==> config.mk <==
export PLATFORM = ihp-sg13g2
export DESIGN_NAME = lda_polyline_sequencer
export DESIGN_NICKNAME = d
export VERILOG_FILES = /design/src/rtl/lda_polyline_sequencer.sv
export SDC_FILE = /design/constraint.sdc
export NUM_CORES = 1
export LEC_CHECK = 0
export ABC_AREA = 0
export BUFFER_PORTS_ARGS = -buffer_cell sg13g2_buf_2
export CAP_MARGIN = 40
export CELL_PAD_IN_SITES_DETAIL_PLACEMENT = 2
export CELL_PAD_IN_SITES_GLOBAL_PLACEMENT = 2
export CORE_MARGIN = 17
export CORE_UTILIZATION = 40
export DETAILED_ROUTE_END_ITERATION = 8
export GPL_ROUTABILITY_DRIVEN = 0
export PLACE_DENSITY_LB_ADDON = 0.1
export REMOVE_ABC_BUFFERS = 1
export SLEW_MARGIN = 20
export SYNTH_ARGS = -nofsm -noshare
export SYNTH_HDL_FRONTEND = slang
export SYNTH_SLANG_ARGS = --single-unit
==> constraint.sdc <==
create_clock -name clock -period 1.15 [get_ports clock]
set_input_delay 0.115 -clock clock [delete_from_list [all_inputs] [get_ports clock]]
set_output_delay 0.115 -clock clock [all_outputs]
set_load 0.03 [all_outputs]
==> src/rtl/lda_polyline_sequencer.sv <==
// Polyline sequencer: buffers vertices in a first-word-fall-through FIFO and turns each
// consecutive vertex pair into one go/done request for the line-drawing engine.
module lda_polyline_sequencer #(
  parameter int DEPTH = 8,
  parameter int AW    = 3
) (
  input  logic       clock,
  input  logic       resetN,
  input  logic       v_push,
  input  logic [8:0] v_x,
  input  logic [7:0] v_y,
  input  logic [2:0] v_colour,
  input  logic       v_last,
  output logic       fifo_full,
  output logic       overflow,
  output logic       busy,
  output logic       poly_done,
  output logic       lda_go,
  output logic [8:0] lda_x0,
  output logic [8:0] lda_x1,
  output logic [7:0] lda_y0,
  output logic [7:0] lda_y1,
  output logic [2:0] lda_colour,
  input  logic       lda_done
);

  // state   | meaning
  // S_START | idle, next vertex popped begins a new polyline
  // S_NEXT  | inside a polyline, next vertex popped closes a segment
  // S_ISSUE | lda_go high for exactly this cycle
  // S_ACK   | lda_done ignored, engine may still show a stale done
  // S_WAIT  | waiting for lda_done from the engine
  typedef enum logic [2:0] {S_START, S_NEXT, S_ISSUE, S_ACK, S_WAIT} state_t;

  localparam logic [AW:0] C_FULL = (AW+1)'(DEPTH);

  logic [20:0]   r_mem [DEPTH];
  logic [AW-1:0] r_wr_ptr;
  logic [AW-1:0] r_rd_ptr;
  logic [AW:0]   r_count;
  logic          r_overflow;

  state_t        r_state;
  logic [8:0]    r_prev_x;
  logic [7:0]    r_prev_y;
  logic          r_end;
  logic          r_poly_done;
  logic          r_lda_go;
  logic [8:0]    r_lda_x0;
  logic [8:0]    r_lda_x1;
  logic [7:0]    r_lda_y0;
  logic [7:0]    r_lda_y1;
  logic [2:0]    r_lda_colour;

  logic          w_empty;
  logic          w_full;
  logic          w_push_ok;
  logic          w_pop;
  logic [20:0]   w_head;
  logic [8:0]    w_head_x;
  logic [7:0]    w_head_y;
  logic [2:0]    w_head_colour;
  logic          w_head_last;

  assign w_empty       = (r_count == '0);
  assign w_full        = (r_count == C_FULL);
  assign w_push_ok     = v_push & ~w_full;
  assign w_pop         = ((r_state == S_START) || (r_state == S_NEXT)) & ~w_empty;
  assign w_head        = r_mem[r_rd_ptr];
  assign w_head_x      = w_head[8:0];
  assign w_head_y      = w_head[16:9];
  assign w_head_colour = w_head[19:17];
  assign w_head_last   = w_head[20];

  // Storage needs no reset: r_count alone decides which entries are valid.
  always_ff @(posedge clock) begin
    if (w_push_ok) r_mem[r_wr_ptr] <= {v_last, v_colour, v_y, v_x};
  end

  always_ff @(posedge clock or negedge resetN) begin
    if (!resetN) begin
      r_wr_ptr   <= '0;
      r_rd_ptr   <= '0;
      r_count    <= '0;
      r_overflow <= 1'b0;
    end else begin
      r_overflow <= v_push & w_full;
      if (w_push_ok) r_wr_ptr <= r_wr_ptr + AW'(1);
      if (w_pop)     r_rd_ptr <= r_rd_ptr + AW'(1);
      case ({w_push_ok, w_pop})
        2'b10:   r_count <= r_count + (AW+1)'(1);
        2'b01:   r_count <= r_count - (AW+1)'(1);
        default: r_count <= r_count;
      endcase
    end
  end

  always_ff @(posedge clock or negedge resetN) begin
    if (!resetN) begin
      r_state      <= S_START;
      r_prev_x     <= '0;
      r_prev_y     <= '0;
      r_end        <= 1'b0;
      r_poly_done  <= 1'b0;
      r_lda_go     <= 1'b0;
      r_lda_x0     <= '0;
      r_lda_x1     <= '0;
      r_lda_y0     <= '0;
      r_lda_y1     <= '0;
      r_lda_colour <= '0;
    end else begin
      r_lda_go    <= 1'b0;
      r_poly_done <= 1'b0;
      case (r_state)
        S_START: begin
          if (!w_empty) begin
            r_prev_x <= w_head_x;
            r_prev_y <= w_head_y;
            // A lone terminating vertex is drawn as a zero-length line.
            if (w_head_last) begin
              r_lda_x0     <= w_head_x;
              r_lda_x1     <= w_head_x;
              r_lda_y0     <= w_head_y;
              r_lda_y1     <= w_head_y;
              r_lda_colour <= w_head_colour;
              r_end        <= 1'b1;
              r_lda_go     <= 1'b1;
              r_state      <= S_ISSUE;
            end else begin
              r_state <= S_NEXT;
            end
          end
        end
        S_NEXT: begin
          if (!w_empty) begin
            r_lda_x0     <= r_prev_x;
            r_lda_y0     <= r_prev_y;
            r_lda_x1     <= w_head_x;
            r_lda_y1     <= w_head_y;
            r_lda_colour <= w_head_colour;
            r_prev_x     <= w_head_x;
            r_prev_y     <= w_head_y;
            r_end        <= w_head_last;
            r_lda_go     <= 1'b1;
            r_state      <= S_ISSUE;
          end
        end
        S_ISSUE: r_state <= S_ACK;
        S_ACK:   r_state <= S_WAIT;
        S_WAIT: begin
          if (lda_done) begin
            r_poly_done <= r_end;
            r_state     <= r_end ? S_START : S_NEXT;
          end
        end
        default: r_state <= S_START;
      endcase
    end
  end

  assign fifo_full  = w_full;
  assign overflow   = r_overflow;
  assign busy       = (r_state != S_START) | ~w_empty;
  assign poly_done  = r_poly_done;
  assign lda_go     = r_lda_go;
  assign lda_x0     = r_lda_x0;
  assign lda_x1     = r_lda_x1;
  assign lda_y0     = r_lda_y0;
  assign lda_y1     = r_lda_y1;
  assign lda_colour = r_lda_colour;

endmodule

[Word-level counts from Yosys, hierarchy flattened]
Memory sizes are Yosys's and may differ from the RTL's.
Index checks and enable logic that the tools add are counted.
W data, S select, Z words.
Storage, ports and cells
  register bits after elaboration: 71
  bits in writable memories: 168
  bits of input ports: 25
  output and inout bits: 42
  logic and storage cells: 82
  memories: 1
Memory list
  r_mem: words 8, bits a word 21, rd ports 1, clocked after memory_dff 0, write ports 1, line 37  | logic [20:0] r_mem [DEPTH];
Operators by class
  $add $sub $neg: 4
  equal/unequal tests: 11
  muxes and demuxes: 35
  bitwise operators: 6
  reduce and logical (&&, ||, !) cells: 10
Operators with widths (number)
  $mux W9: 4
  $pmux W9 S2: 2
  $mux W8: 4
  $pmux W8 S2: 2
  $mux W3: 6
  $pmux W3 S5: 1
  $mux W1: 11
  $ne A2 B2 Y1 const B: 4
  $pmux W4 S2: 1
  $add A3 B1 Y3 const B: 2
  $eq A3 B2 Y1 const B: 2
  $pmux W3 S2: 1
  $add A4 B1 Y4 const B: 1
  $eq A4 B4 Y1 const B: 1
  $logic_not A4 Y1: 1
  $pmux W1 S2: 2
  $reduce_and A4 Y1: 1
  $reduce_bool A2 Y1: 2
  $sub A4 B1 Y4 const B: 1
  $and A1 B1 Y1: 3
  $eq A3 B1 Y1 const B: 1
  $eq A3 B3 Y1 const B: 1
  $logic_not A3 Y1: 1
  $reduce_and A3 Y1: 1
  other kinds (9): 10

[Depth between registers and ports, before layout]
Gate-level depths: netlist of run 1.
  depth in word-level cells: 5
  gate-level depth with buffers: 8

[Worst setup path after synthesis of run 1]
No wires, ideal clock.
  kind: reg-to-reg
  start: register r_rd_ptr[0]
  end: register r_lda_colour[0], in the netlist lda_colour[0]
  arrival time: 1.117 ns
  required time: 1.028 ns
  setup slack: -0.089 ns
  stages on the path, launching flop included: 7
  buffers on the path: 3
  path through: dfrbpq_1 buf_8 buf_2 buf_2 mux4_1 mux2_1 mux2_1
Between the ends
  longest elaborated chain between the ends: 4
  elaborated cells between the ends (all ways): 7
Ends and longest elaborated chain
  start, declared: line 39  | logic [AW-1:0] r_rd_ptr;
  start signal, assigned: line 89  | if (w_pop) r_rd_ptr <= r_rd_ptr + AW'(1);
  $mem_v2 Z8 W21 *
  $mux W3: line 120  | if (w_head_last) begin
  $mux W3: line 116  | if (!w_empty) begin
  $pmux W3 S2: line 114  | case (r_state)
  end signal, assigned: line 125  | r_lda_colour <= w_head_colour;
  end signal, assigned: line 140  | r_lda_colour <= w_head_colour;
  end, declared: line 53  | logic [2:0] r_lda_colour;
Mark *: on every way between the ends. The rest lies on a longest branch, timed or not. The select of a mux whose other input is x is not followed.
A chain may end at the register's enable or synchronous reset.

[Worst setup path after layout of run 1]
  start: register r_rd_ptr[0]
  end: register r_lda_x0[7], in the netlist lda_x0[7]
Between the ends
  longest elaborated chain between the ends: 4
  elaborated cells between the ends (all ways): 6
Ends and longest elaborated chain
  $mem_v2 Z8 W21 *
  $mux W9: line 120
  $mux W9: line 116
  $pmux W9 S2: line 114
  end signal, assigned: line 121  | r_lda_x0 <= w_head_x;
  end signal, assigned: line 136  | r_lda_x0 <= r_prev_x;
  end, declared: line 49  | logic [8:0] r_lda_x0;
Marks and branches as above.

==> flow_summary.json, run 1 <==
{
  "outcome": "complete, but fails checks",
  "violations": "negative setup slack",
  "synthDistinctLibCells": 37,
  "worst_slew_margin_rel_pct": 90.1,
  "critPathRequiredTime_ns": 1.32,
  "initial_core_util_pct": 40.6,
  "drtPass1Iterations": 4,
  "seqPwrFrac_pct": 46.7,
  "cts_max_path_buffers": 3,
  "num_antenna_cells": 0,
  "post-dp-hpwl_um": 28000,
  "top_library_cells_by_usage_in_the_layout_fill_and_taps_aside": "256 x sg13g2_mux2_1, 232 x sg13g2_dfrbpq_1, 168 x sg13g2_tiehi",
  "grt_start_max_net_pins": 9,
  "critical_path.slowest_cell": "sg13g2_dfrbpq_2",
  "mostFrequentLayoutCell": "sg13g2_mux2_1",
  "fin_util_pct": 51.9,
  "first_global_vias": 7403,
  "number_of_storage_elements_in_the_synthesis_netlist": 239,
  "nature_of_the_critical_path_endpoint": "flop",
  "clk_transition_reported_paths_ns": 0.02,
  "max-vdd-ir-drop_mv": 17.2,
  "post_route_cells_drive_above_1_share_pct": 22.4,
  "rsz0062_at_grt": "true",
  "timing.reg2reg.worst_path_depth": 10,
  "postRouteAntennaNets": 0,
  "sw_frac_of_total_pct": 23.0,
  "hold_path_class": "primary input to flop",
  "max_cap_viol_count": 0,
  "combinational_family_with_the_most_area_after_synthesis": "multiplexers",
  "slew_worst_pin_ns": 0.248,
  "vias": 6386,
  "grt_first_pass_wirelength_um": 57300,
  "fmaxAchievable_ghz": 0.784,
  "final_net_count": 1096,
  "floorplan.io_pins": 67,
  "ys_warn_count": 1,
  "tritoncts_clock_tree": "built",
  "clock_latency_ns": 0.29,
  "synthCells": 696,
  "residual_drc_count": 0,
  "power_density_nw_per_um2": 1590,
  "vias_per_cell": 5.96,
  "portion_of_netlist_area_occupied_by_mux_cells_pct": 31.5,
  "timing.final.crit_period_ns": 1.28,
  "synth.largest_area_cell": "sg13g2_dfrbpq_1",
  "synth.top_cell.area_share_pct": 59.4,
  "synth_seq_area_share_pct": 59.4,
  "final.setup.worst_slack_ns": -0.125,
  "overflow": 0,
  "worstPathCellList": "buf_8 > nand2b_1 > nand4_1 > nand4_1 > buf_2 > a21oi_2 > buf_1 > buf_8 > buf_16 > mux2_1",
  "syn_area_um2": 19700,
  "crit_fanout": 8,
  "critical_path.startpoint_type": "flop",
  "yosys.area_share.simple_pct": 2.70,
  "synth_compound_gate_area_share_pct": 0.901,
  "drv_fanout": 0,
  "globalRouteTotalUtil_pct": 7.53,
  "taps": 0,
  "clock-root-buffer": "sg13g2_buf_8",
  "crit_arrival_ns": 1.44,
  "core_footprint_um2": 48600,
  "hold_violations": 0,
  "yosys.area_share.xor_xnor_pct": 0.662,
  "dominantRegCellSynth": "sg13g2_dfrbpq_1",
  "post_synth_main_area_contributors": "sg13g2_dfrbpq_1 59%, sg13g2_mux2_1 24%, sg13g2_mux4_1 7.7%",
  "stdcell_area_um2": 25300,
  "cts.htree.levels": 3,
  "cts_made_buffers": 39,
  "power_switching_mw": 9.24,
  "first_iter_violations": 190,
  "total_negative_setup_slack_ns": -7.25,
  "final_setup_viols": 149,
  "cpPeakStageDelay_ns": 0.19,
  "grt_antenna_before_repair": 0,
  "routed_wirelength_um": 37500,
  "power_frac_comb_pct": 35.9,
  "syn-mean-instance-area_um2": 28.3,
  "rows": 58,
  "clock_sink_count": 239,
  "die_x_um": 256,
  "hold_slack_ns": 0.0791,
  "p_int_mw": 30.9,
  "dpl_cell_area_um2": 22500,
  "areaGrowthSynthToFinish_pct": 28.0,
  "io_buffers": 66,
  "detail_route.wl_per_cell_um": 34.9,
  "fin_crit_sh_pct": 111,
  "path_class": "flop to flop",
  "hold-path-cell-count": 2,
  "clock_power_share_pct": 17.5,
  "die_y_um": 256,
  "leakagePower_nw": 1670,
  "timing.final.max_slew_violations": 0,
  "clock_skew_ns": 0.00507,
  "place_worst_setup_slack_ns": -0.234,
  "die-area_um2": 65600
}
-- worst max-delay path, delay by kind of cell, from the launching register on --
family	cells	cell delay, ns
buffers and inverters	5	0.45
AOI/OAI and AO/OA	1	0.10
DFF	1	0.19
and+or+nand+nor	3	0.25
muxes	1	0.16
-- registers in the layout, indices dropped and copies added (netlist names), 4 cells and up --
name,count
r_mem,168
lda_x0,9
lda_x1,9
r_prev_x,9
lda_y0,8
lda_y1,8
r_prev_y,8
r_count,4
-- stage by stage --
step,total power [mW],instances
floorplan,27.3,791
global placement,31.6,998
detailed placement,32.1,998
CTS,40.1,1062
global route,42.1,1072
finish,40.2,1072
-- final timing paths --
path / slack [ns] / from / endpoint
max: -0.13 / r_rd_ptr[0] / lda_x0[7]
min: 0.08 / v_x[1] / r_mem[3][1]
max reg2reg: -0.13 / r_rd_ptr[0] / lda_x0[7]
min reg2reg: 0.31 / lda_y1[3] / lda_y1[3]
max in group asynchronous: 0.57 / resetN / r_rd_ptr[1]
min in group asynchronous: 0.10 / resetN / overflow
-- cells by family after synthesis --
kind of cell | count (synthesis)
compound gates | 16
flops | 239
simple gates | 51
other cells | 1
buf+inv | 81
xor+xnor | 9
mux | 299
-- final cells by class --
cell class	count	area [um^2]
Timing Repair Buffer	239	3490
Fill cell	2663	23400
Multi-Input combinational cell	375	7100
Inverter	9	56.2
Clock buffer	41	1660
Clock inverter	1	5.44
Sequential cell	239	11700
Tie cell	168	1220
-- metal layers --
| metal | global-route usage, % | part of all wire (%) | routed length, um |
|---|---|---|---|
| Metal5 | 0 | 0 | 0 |
| Metal4 | 0 | 0.44 | 163 |
| Metal3 | 12.1 | 43 | 16200 |
| Metal2 | 18.7 | 56 | 21100 |
-- cells in the mapped netlist (5+ instances only) --
cell and number:
sg13g2_nand2b_1 5, sg13g2_buf_1 30, sg13g2_xnor2_1 9, sg13g2_nand4_1 6, sg13g2_mux2_1 259, sg13g2_dfrbpq_1 239, sg13g2_mux4_1 40, sg13g2_nand3_1 5
sg13g2_buf_8 15, sg13g2_nor3_2 5, sg13g2_buf_2 19, sg13g2_nand2_1 8, sg13g2_buf_4 7, sg13g2_inv_1 8
-- power by group through the flow --
stage	Sequential [mW]	Clock, mW	Combinational (mW)
final	18.7	7.01	14.4
after global routing	19.1	7.43	15.5
after CTS	18.8	7.14	14.2
after detailed placement	18.8	0	13.3
after global placement	18.6	0	12.9
after floorplan	19.2	0	8.04
-- what timing repair did --
action / 4_1_cts / 5_1_grt
resized for setup: 73 / 38
endpoints found under the setup margin: 228 / 227
endpoints found under the hold margin: 1 / 0
hold buffers: 1 / 0
pin swaps: 11 / 9
setup buffers: 21 / 21
No activity file was read; power rests on OpenSTA's default activity.
==> run 2: changes to the inputs <==
- CORE_ASPECT_RATIO: default -> 0.5
==> flow_summary.json, run 2 (synthesis gave the netlist of run 1 again) <==
{
  "final_net_count": 1088,
  "rows": 41,
  "grt_start_max_net_pins": 9,
  "hold_slack_ns": 0.107,
  "mostFrequentLayoutCell": "sg13g2_mux2_1",
  "clock_latency_ns": 0.26,
  "tritoncts_clock_tree": "built",
  "outcome": "complete, but fails checks",
  "clock-root-buffer": "sg13g2_buf_16",
  "io_buffers": 66,
  "cts.htree.levels": 3,
  "overflow": 0,
  "leakagePower_nw": 1660,
  "crit_arrival_ns": 1.47,
  "first_global_vias": 7395,
  "fin_crit_sh_pct": 116,
  "first_iter_violations": 150,
  "cts_max_path_buffers": 3,
  "clock_skew_ns": 0.00610,
  "vias_per_cell": 5.85,
  "drv_fanout": 0,
  "timing.final.max_slew_violations": 0,
  "nFillCells": 2660,
  "die-area_um2": 66500,
  "num_antenna_cells": 0,
  "multi_input_comb_area_um2": 7090,
  "power_density_nw_per_um2": 1600,
  "hold_violations": 0,
  "grt_antenna_before_repair": 0,
  "max_cap_viol_count": 0,
  "rsz0062_at_grt": "true",
  "seq_area_um2": 11700,
  "areaGrowthSynthToFinish_pct": 28.9,
  "die_y_um": 191,
  "globalRouteTotalUtil_pct": 7.74,
  "slew_worst_pin_ns": 0.291,
  "detail_route.wl_per_cell_um": 36.3,
  "clk_transition_reported_paths_ns": 0.02,
  "number_of_flip_flops_under_the_largest_register_name": 168,
  "cts_made_buffers": 39,
  "vias": 6224,
  "worstPathCellList": "nor3_2 > a21oi_2 > nand3_1 > buf_4 > or2_2 > buf_8 > mux2_1",
  "grt_first_pass_wirelength_um": 58800,
  "critPathRequiredTime_ns": 1.28,
  "crit_fanout": 5,
  "cpLargestDelayFamily": "simple AND/OR/NAND/NOR gates",
  "top_register": "r_mem",
  "post_route_cells_drive_above_1_share_pct": 22.7,
  "core_footprint_um2": 48600,
  "postRouteAntennaNets": 0,
  "placed_cells": 994,
  "routed_wirelength_um": 38600,
  "path_class": "flop to flop",
  "cpPeakStageDelay_ns": 0.23,
  "critical_path.slowest_cell": "sg13g2_or2_2",
  "taps": 0,
  "hold_path_class": "primary input to flop",
  "nature_of_the_critical_path_endpoint": "flop",
  "initial_core_util_pct": 40.6,
  "top_library_cells_by_usage_in_the_layout_fill_and_taps_aside": "259 x sg13g2_mux2_1, 232 x sg13g2_dfrbpq_1, 168 x sg13g2_tiehi",
  "violations": "negative setup slack",
  "worstPathBufferInverterCount": 2,
  "worst_slew_margin_rel_pct": 88.4,
  "fmaxAchievable_ghz": 0.751,
  "max-vdd-ir-drop_mv": 28.9,
  "total_negative_setup_slack_ns": -21.65,
  "instances_no_fill": 1064,
  "clock_sink_count": 239,
  "die_x_um": 348,
  "critical_path.startpoint_type": "flop",
  "final_setup_viols": 223,
  "post-dp-hpwl_um": 27600,
  "final.setup.worst_slack_ns": -0.181,
  "floorplan.io_pins": 67,
  "timing.final.crit_period_ns": 1.33,
  "drtPass1Iterations": 4,
  "residual_drc_count": 0,
  "finalPower_mw": 40.8
}
-- run 2: area by class of cell --
class | count | share of cell area (%)
flip-flops and latches | 239 | 46.1
repair buffers | 231 | 13.7
clock buffers | 41 | 7.31
multi-input cells | 375 | 27.9
inverters | 9 | 0.221
clock inverters | 1 | 0.0214
tie cells | 168 | 4.79
-- run 2: metal layers --
layer / routed length [um] / part of all wire [%] / GRT usage, % / up-vias
Metal1: - / - / - / 3328
Metal4: 56 / 0.14 / 0 / 0
Metal3: 18200 / 47 / 13.6 / 16
Metal2: 20400 / 53 / 17.8 / 2880
Metal5: 0 / 0 / 0 / -
-- run 2: timing repair --
| action | CTS | global route |
|---|---|---|
| pin swaps | 11 | 14 |
| hold buffers | 1 | 0 |
| gates resized for setup | 87 | 45 |
| setup buffers | 26 | 13 |
| setup endpoints to repair | 230 | 235 |
| endpoints found under the hold margin | 2 | 0 |
-- run 2: final timing paths --
path | startpoint | slack, ns | end | cells after the start
setup / recovery | r_count[1] | -0.18 | r_mem[7][2] | 7
hold / removal | v_y[0] | 0.11 | r_mem[4][9] | 2
setup reg to reg | r_count[1] | -0.18 | r_mem[7][2] | 7
hold reg to reg | lda_x1[5] | 0.31 | lda_x1[5] | 1
max in group asynchronous | resetN | 0.62 | r_state[0] | 3
min in group asynchronous | resetN | 0.29 | r_rd_ptr[2] | 2
-- run 2: worst reg2reg max path, stage delays in order (launching register included) --
cell             delay [ns]
sg13g2_dfrbpq_2        0.19
sg13g2_nor3_2          0.05
sg13g2_a21oi_2         0.20
sg13g2_nand3_1         0.16
sg13g2_buf_4           0.12
sg13g2_or2_2           0.23
sg13g2_buf_8           0.13
sg13g2_mux2_1          0.14
-- run 2: report_power, final --
group | internal, mW | switching [mW]
logic | 8.97 | 5.30
clock network | 5.19 | 2.60
registers | 17.2 | 1.51
total | 31.4 | 9.40
-- run 2: metrics by stage --
stage | utilization [%] | worst slack [ns] | cell area (um^2)
6_report | 52.3 | -0.181 | 25400
5_1_grt | 52.3 | -0.296 | 25400
4_1_cts | 51.5 | -0.139 | 25000
3_5_place_dp | 45.7 | -0.210 | 22200
3_3_place_gp | 45.7 | -0.186 | 22200
2_1_floorplan | - | -1.55 | 20000
==> run 3: changes to the inputs <==
- CELL_PAD_IN_SITES_DETAIL_PLACEMENT: 2 -> 1
- REMOVE_ABC_BUFFERS: 1 -> default
==> flow_summary.json, run 3 (synthesis gave the netlist of run 1 again) <==
{
  "outcome": "complete, but fails checks",
  "violations": "negative setup slack",
  "floorplan.io_pins": 67,
  "num_antenna_cells": 0,
  "io_buffers": 66,
  "clock_sink_count": 239,
  "tritoncts_clock_tree": "built",
  "worst_slew_margin_rel_pct": 85.9,
  "mostFrequentLayoutCell": "sg13g2_mux2_1",
  "post_route_cells_drive_above_1_share_pct": 23.8,
  "crit_arrival_ns": 1.37,
  "drv_fanout": 0,
  "areaGrowthSynthToFinish_pct": 29.9,
  "rows": 41,
  "clock_latency_ns": 0.26,
  "leakagePower_nw": 1590,
  "core_footprint_um2": 48600,
  "r2r_setup_slack_ns": -0.08,
  "clock_skew_ns": 0.00481,
  "post-dp-hpwl_um": 25700,
  "critPathRequiredTime_ns": 1.29,
  "first_iter_violations": 244,
  "finalPower_mw": 41.0,
  "dpl_cell_area_um2": 22600,
  "r2r_end": "lda_x0[5]",
  "critical_path.startpoint_type": "flop",
  "final.setup.worst_slack_ns": -0.0836,
  "top_register": "r_mem",
  "seq_area_um2": 11700,
  "clock-root-buffer": "sg13g2_buf_16",
  "hold_slack_ns": 0.105,
  "detail_route.wl_per_cell_um": 32.8,
  "die_x_um": 348,
  "grt_start_max_net_pins": 9,
  "die_y_um": 191,
  "clk_transition_reported_paths_ns": 0.02,
  "grt_antenna_before_repair": 0,
  "stdcell_area_um2": 25600,
  "crit_path_start": "r_rd_ptr[0]",
  "final_setup_viols": 107,
  "fin_util_pct": 52.7,
  "nFillCells": 2733,
  "multi_input_comb_area_um2": 7100,
  "top_library_cells_by_usage_in_the_layout_fill_and_taps_aside": "252 x sg13g2_mux2_1, 232 x sg13g2_dfrbpq_1, 168 x sg13g2_tiehi",
  "number_of_flip_flops_under_the_largest_register_name": 168,
  "slew_worst_pin_ns": 0.354,
  "cts_made_buffers": 39,
  "fin_crit_sh_pct": 107,
  "die-area_um2": 66500,
  "worstReg2RegStart": "r_rd_ptr[0]",
  "final_net_count": 1090,
  "path_class": "flop to flop",
  "taps": 0,
  "postRouteAntennaNets": 0,
  "residual_drc_count": 0,
  "routed_wirelength_um": 35000,
  "overflow": 0,
  "hold_violations": 0,
  "critical_path.endpoint": "lda_x0[5]",
  "max_cap_viol_count": 0,
  "instances_no_fill": 1066,
  "initial_core_util_pct": 40.6,
  "detail_route.wirelength.metal2_um": 18500,
  "cts.htree.levels": 3,
  "crit_fanout": 8,
  "fmaxAchievable_ghz": 0.811,
  "cts_max_path_buffers": 3,
  "nature_of_the_critical_path_endpoint": "flop",
  "grt_first_pass_wirelength_um": 54000,
  "metal4_wirelength_um": 45,
  "timing.reg2reg.worst_path_depth": 9,
  "power_density_nw_per_um2": 1600,
  "hold_path_class": "primary input to flop",
  "rsz0062_at_grt": "true",
  "max-vdd-ir-drop_mv": 15.5,
  "globalRouteTotalUtil_pct": 7.01,
  "timing.final.max_slew_violations": 0,
  "first_global_vias": 7244,
  "drtPass1Iterations": 4,
  "vias_per_cell": 5.84,
  "timing.final.crit_period_ns": 1.23,
  "vias": 6222,
  "routed-wl-metal3_um": 16400,
  "placed_cells": 998
}
run 3: layout make-up:
cell class                      count  area share, %
Clock inverter                      1         0.0212
Timing Repair Buffer              233           14.3
Inverter                            9          0.212
Sequential cell                   239           45.8
Clock buffer                       41           7.26
Multi-Input combinational cell    375           27.7
Tie cell                          168           4.76
run 3: power breakdown:
part / switching, mW / total, mW / internal, mW
Combinational: 5.25 / 14.5 / 9.30
Clock: 2.56 / 7.76 / 5.19
Sequential: 1.46 / 18.7 / 17.2
run 3: worst max-delay path, stage by stage, from the launching register on:
cell and delay (ns):
sg13g2_dfrbpq_2 0.20, sg13g2_buf_2 0.09, sg13g2_nand2b_1 0.09, sg13g2_nand4_1 0.05, sg13g2_nand4_1 0.10, sg13g2_buf_2 0.11
sg13g2_a21oi_2 0.11, sg13g2_buf_8 0.13, sg13g2_buf_16 0.08, sg13g2_mux2_1 0.16
run 3: how the worst min path moves through the flow:
stage,from,slack [ns],depth (start not counted),to
after global placement,lda_done,0.28,2,r_state[2]
after CTS,v_colour[2],0.07,2,r_mem[6][19]
after floorplan,lda_done,0.20,1,r_state[2]
after detailed placement,lda_done,0.29,2,r_state[2]
after global routing,v_x[3],0.07,2,r_mem[1][3]
final,v_x[3],0.10,2,r_mem[1][3]
run 3: metal layers:
| metal | GRT usage [%] | part of all wire, % |
|---|---|---|
| Metal5 | 0 | 0 |
| Metal3 | 12.4 | 47 |
| Metal2 | 16.0 | 53 |
| Metal4 | 0 | 0.13 |
run 3: metrics by stage:
stage	worst slack, ns	setup TNS (ns)
finish	-0.0836	-4.28
global route	-0.162	-18.53
CTS	-0.0873	-6.08
detailed placement	-0.109	-8.26
global placement	-0.0923	-6.99
floorplan	-0.0298	-0.239
run 3: what timing repair did:
item / 4_1_cts / 5_1_grt
endpoints found under the hold margin: 2 / 0
pin swaps: 8 / 9
setup buffers: 15 / 16
gates cloned: 0 / 0
resized for setup: 58 / 54
endpoints found under the setup margin: 207 / 227
hold buffers: 1 / 0
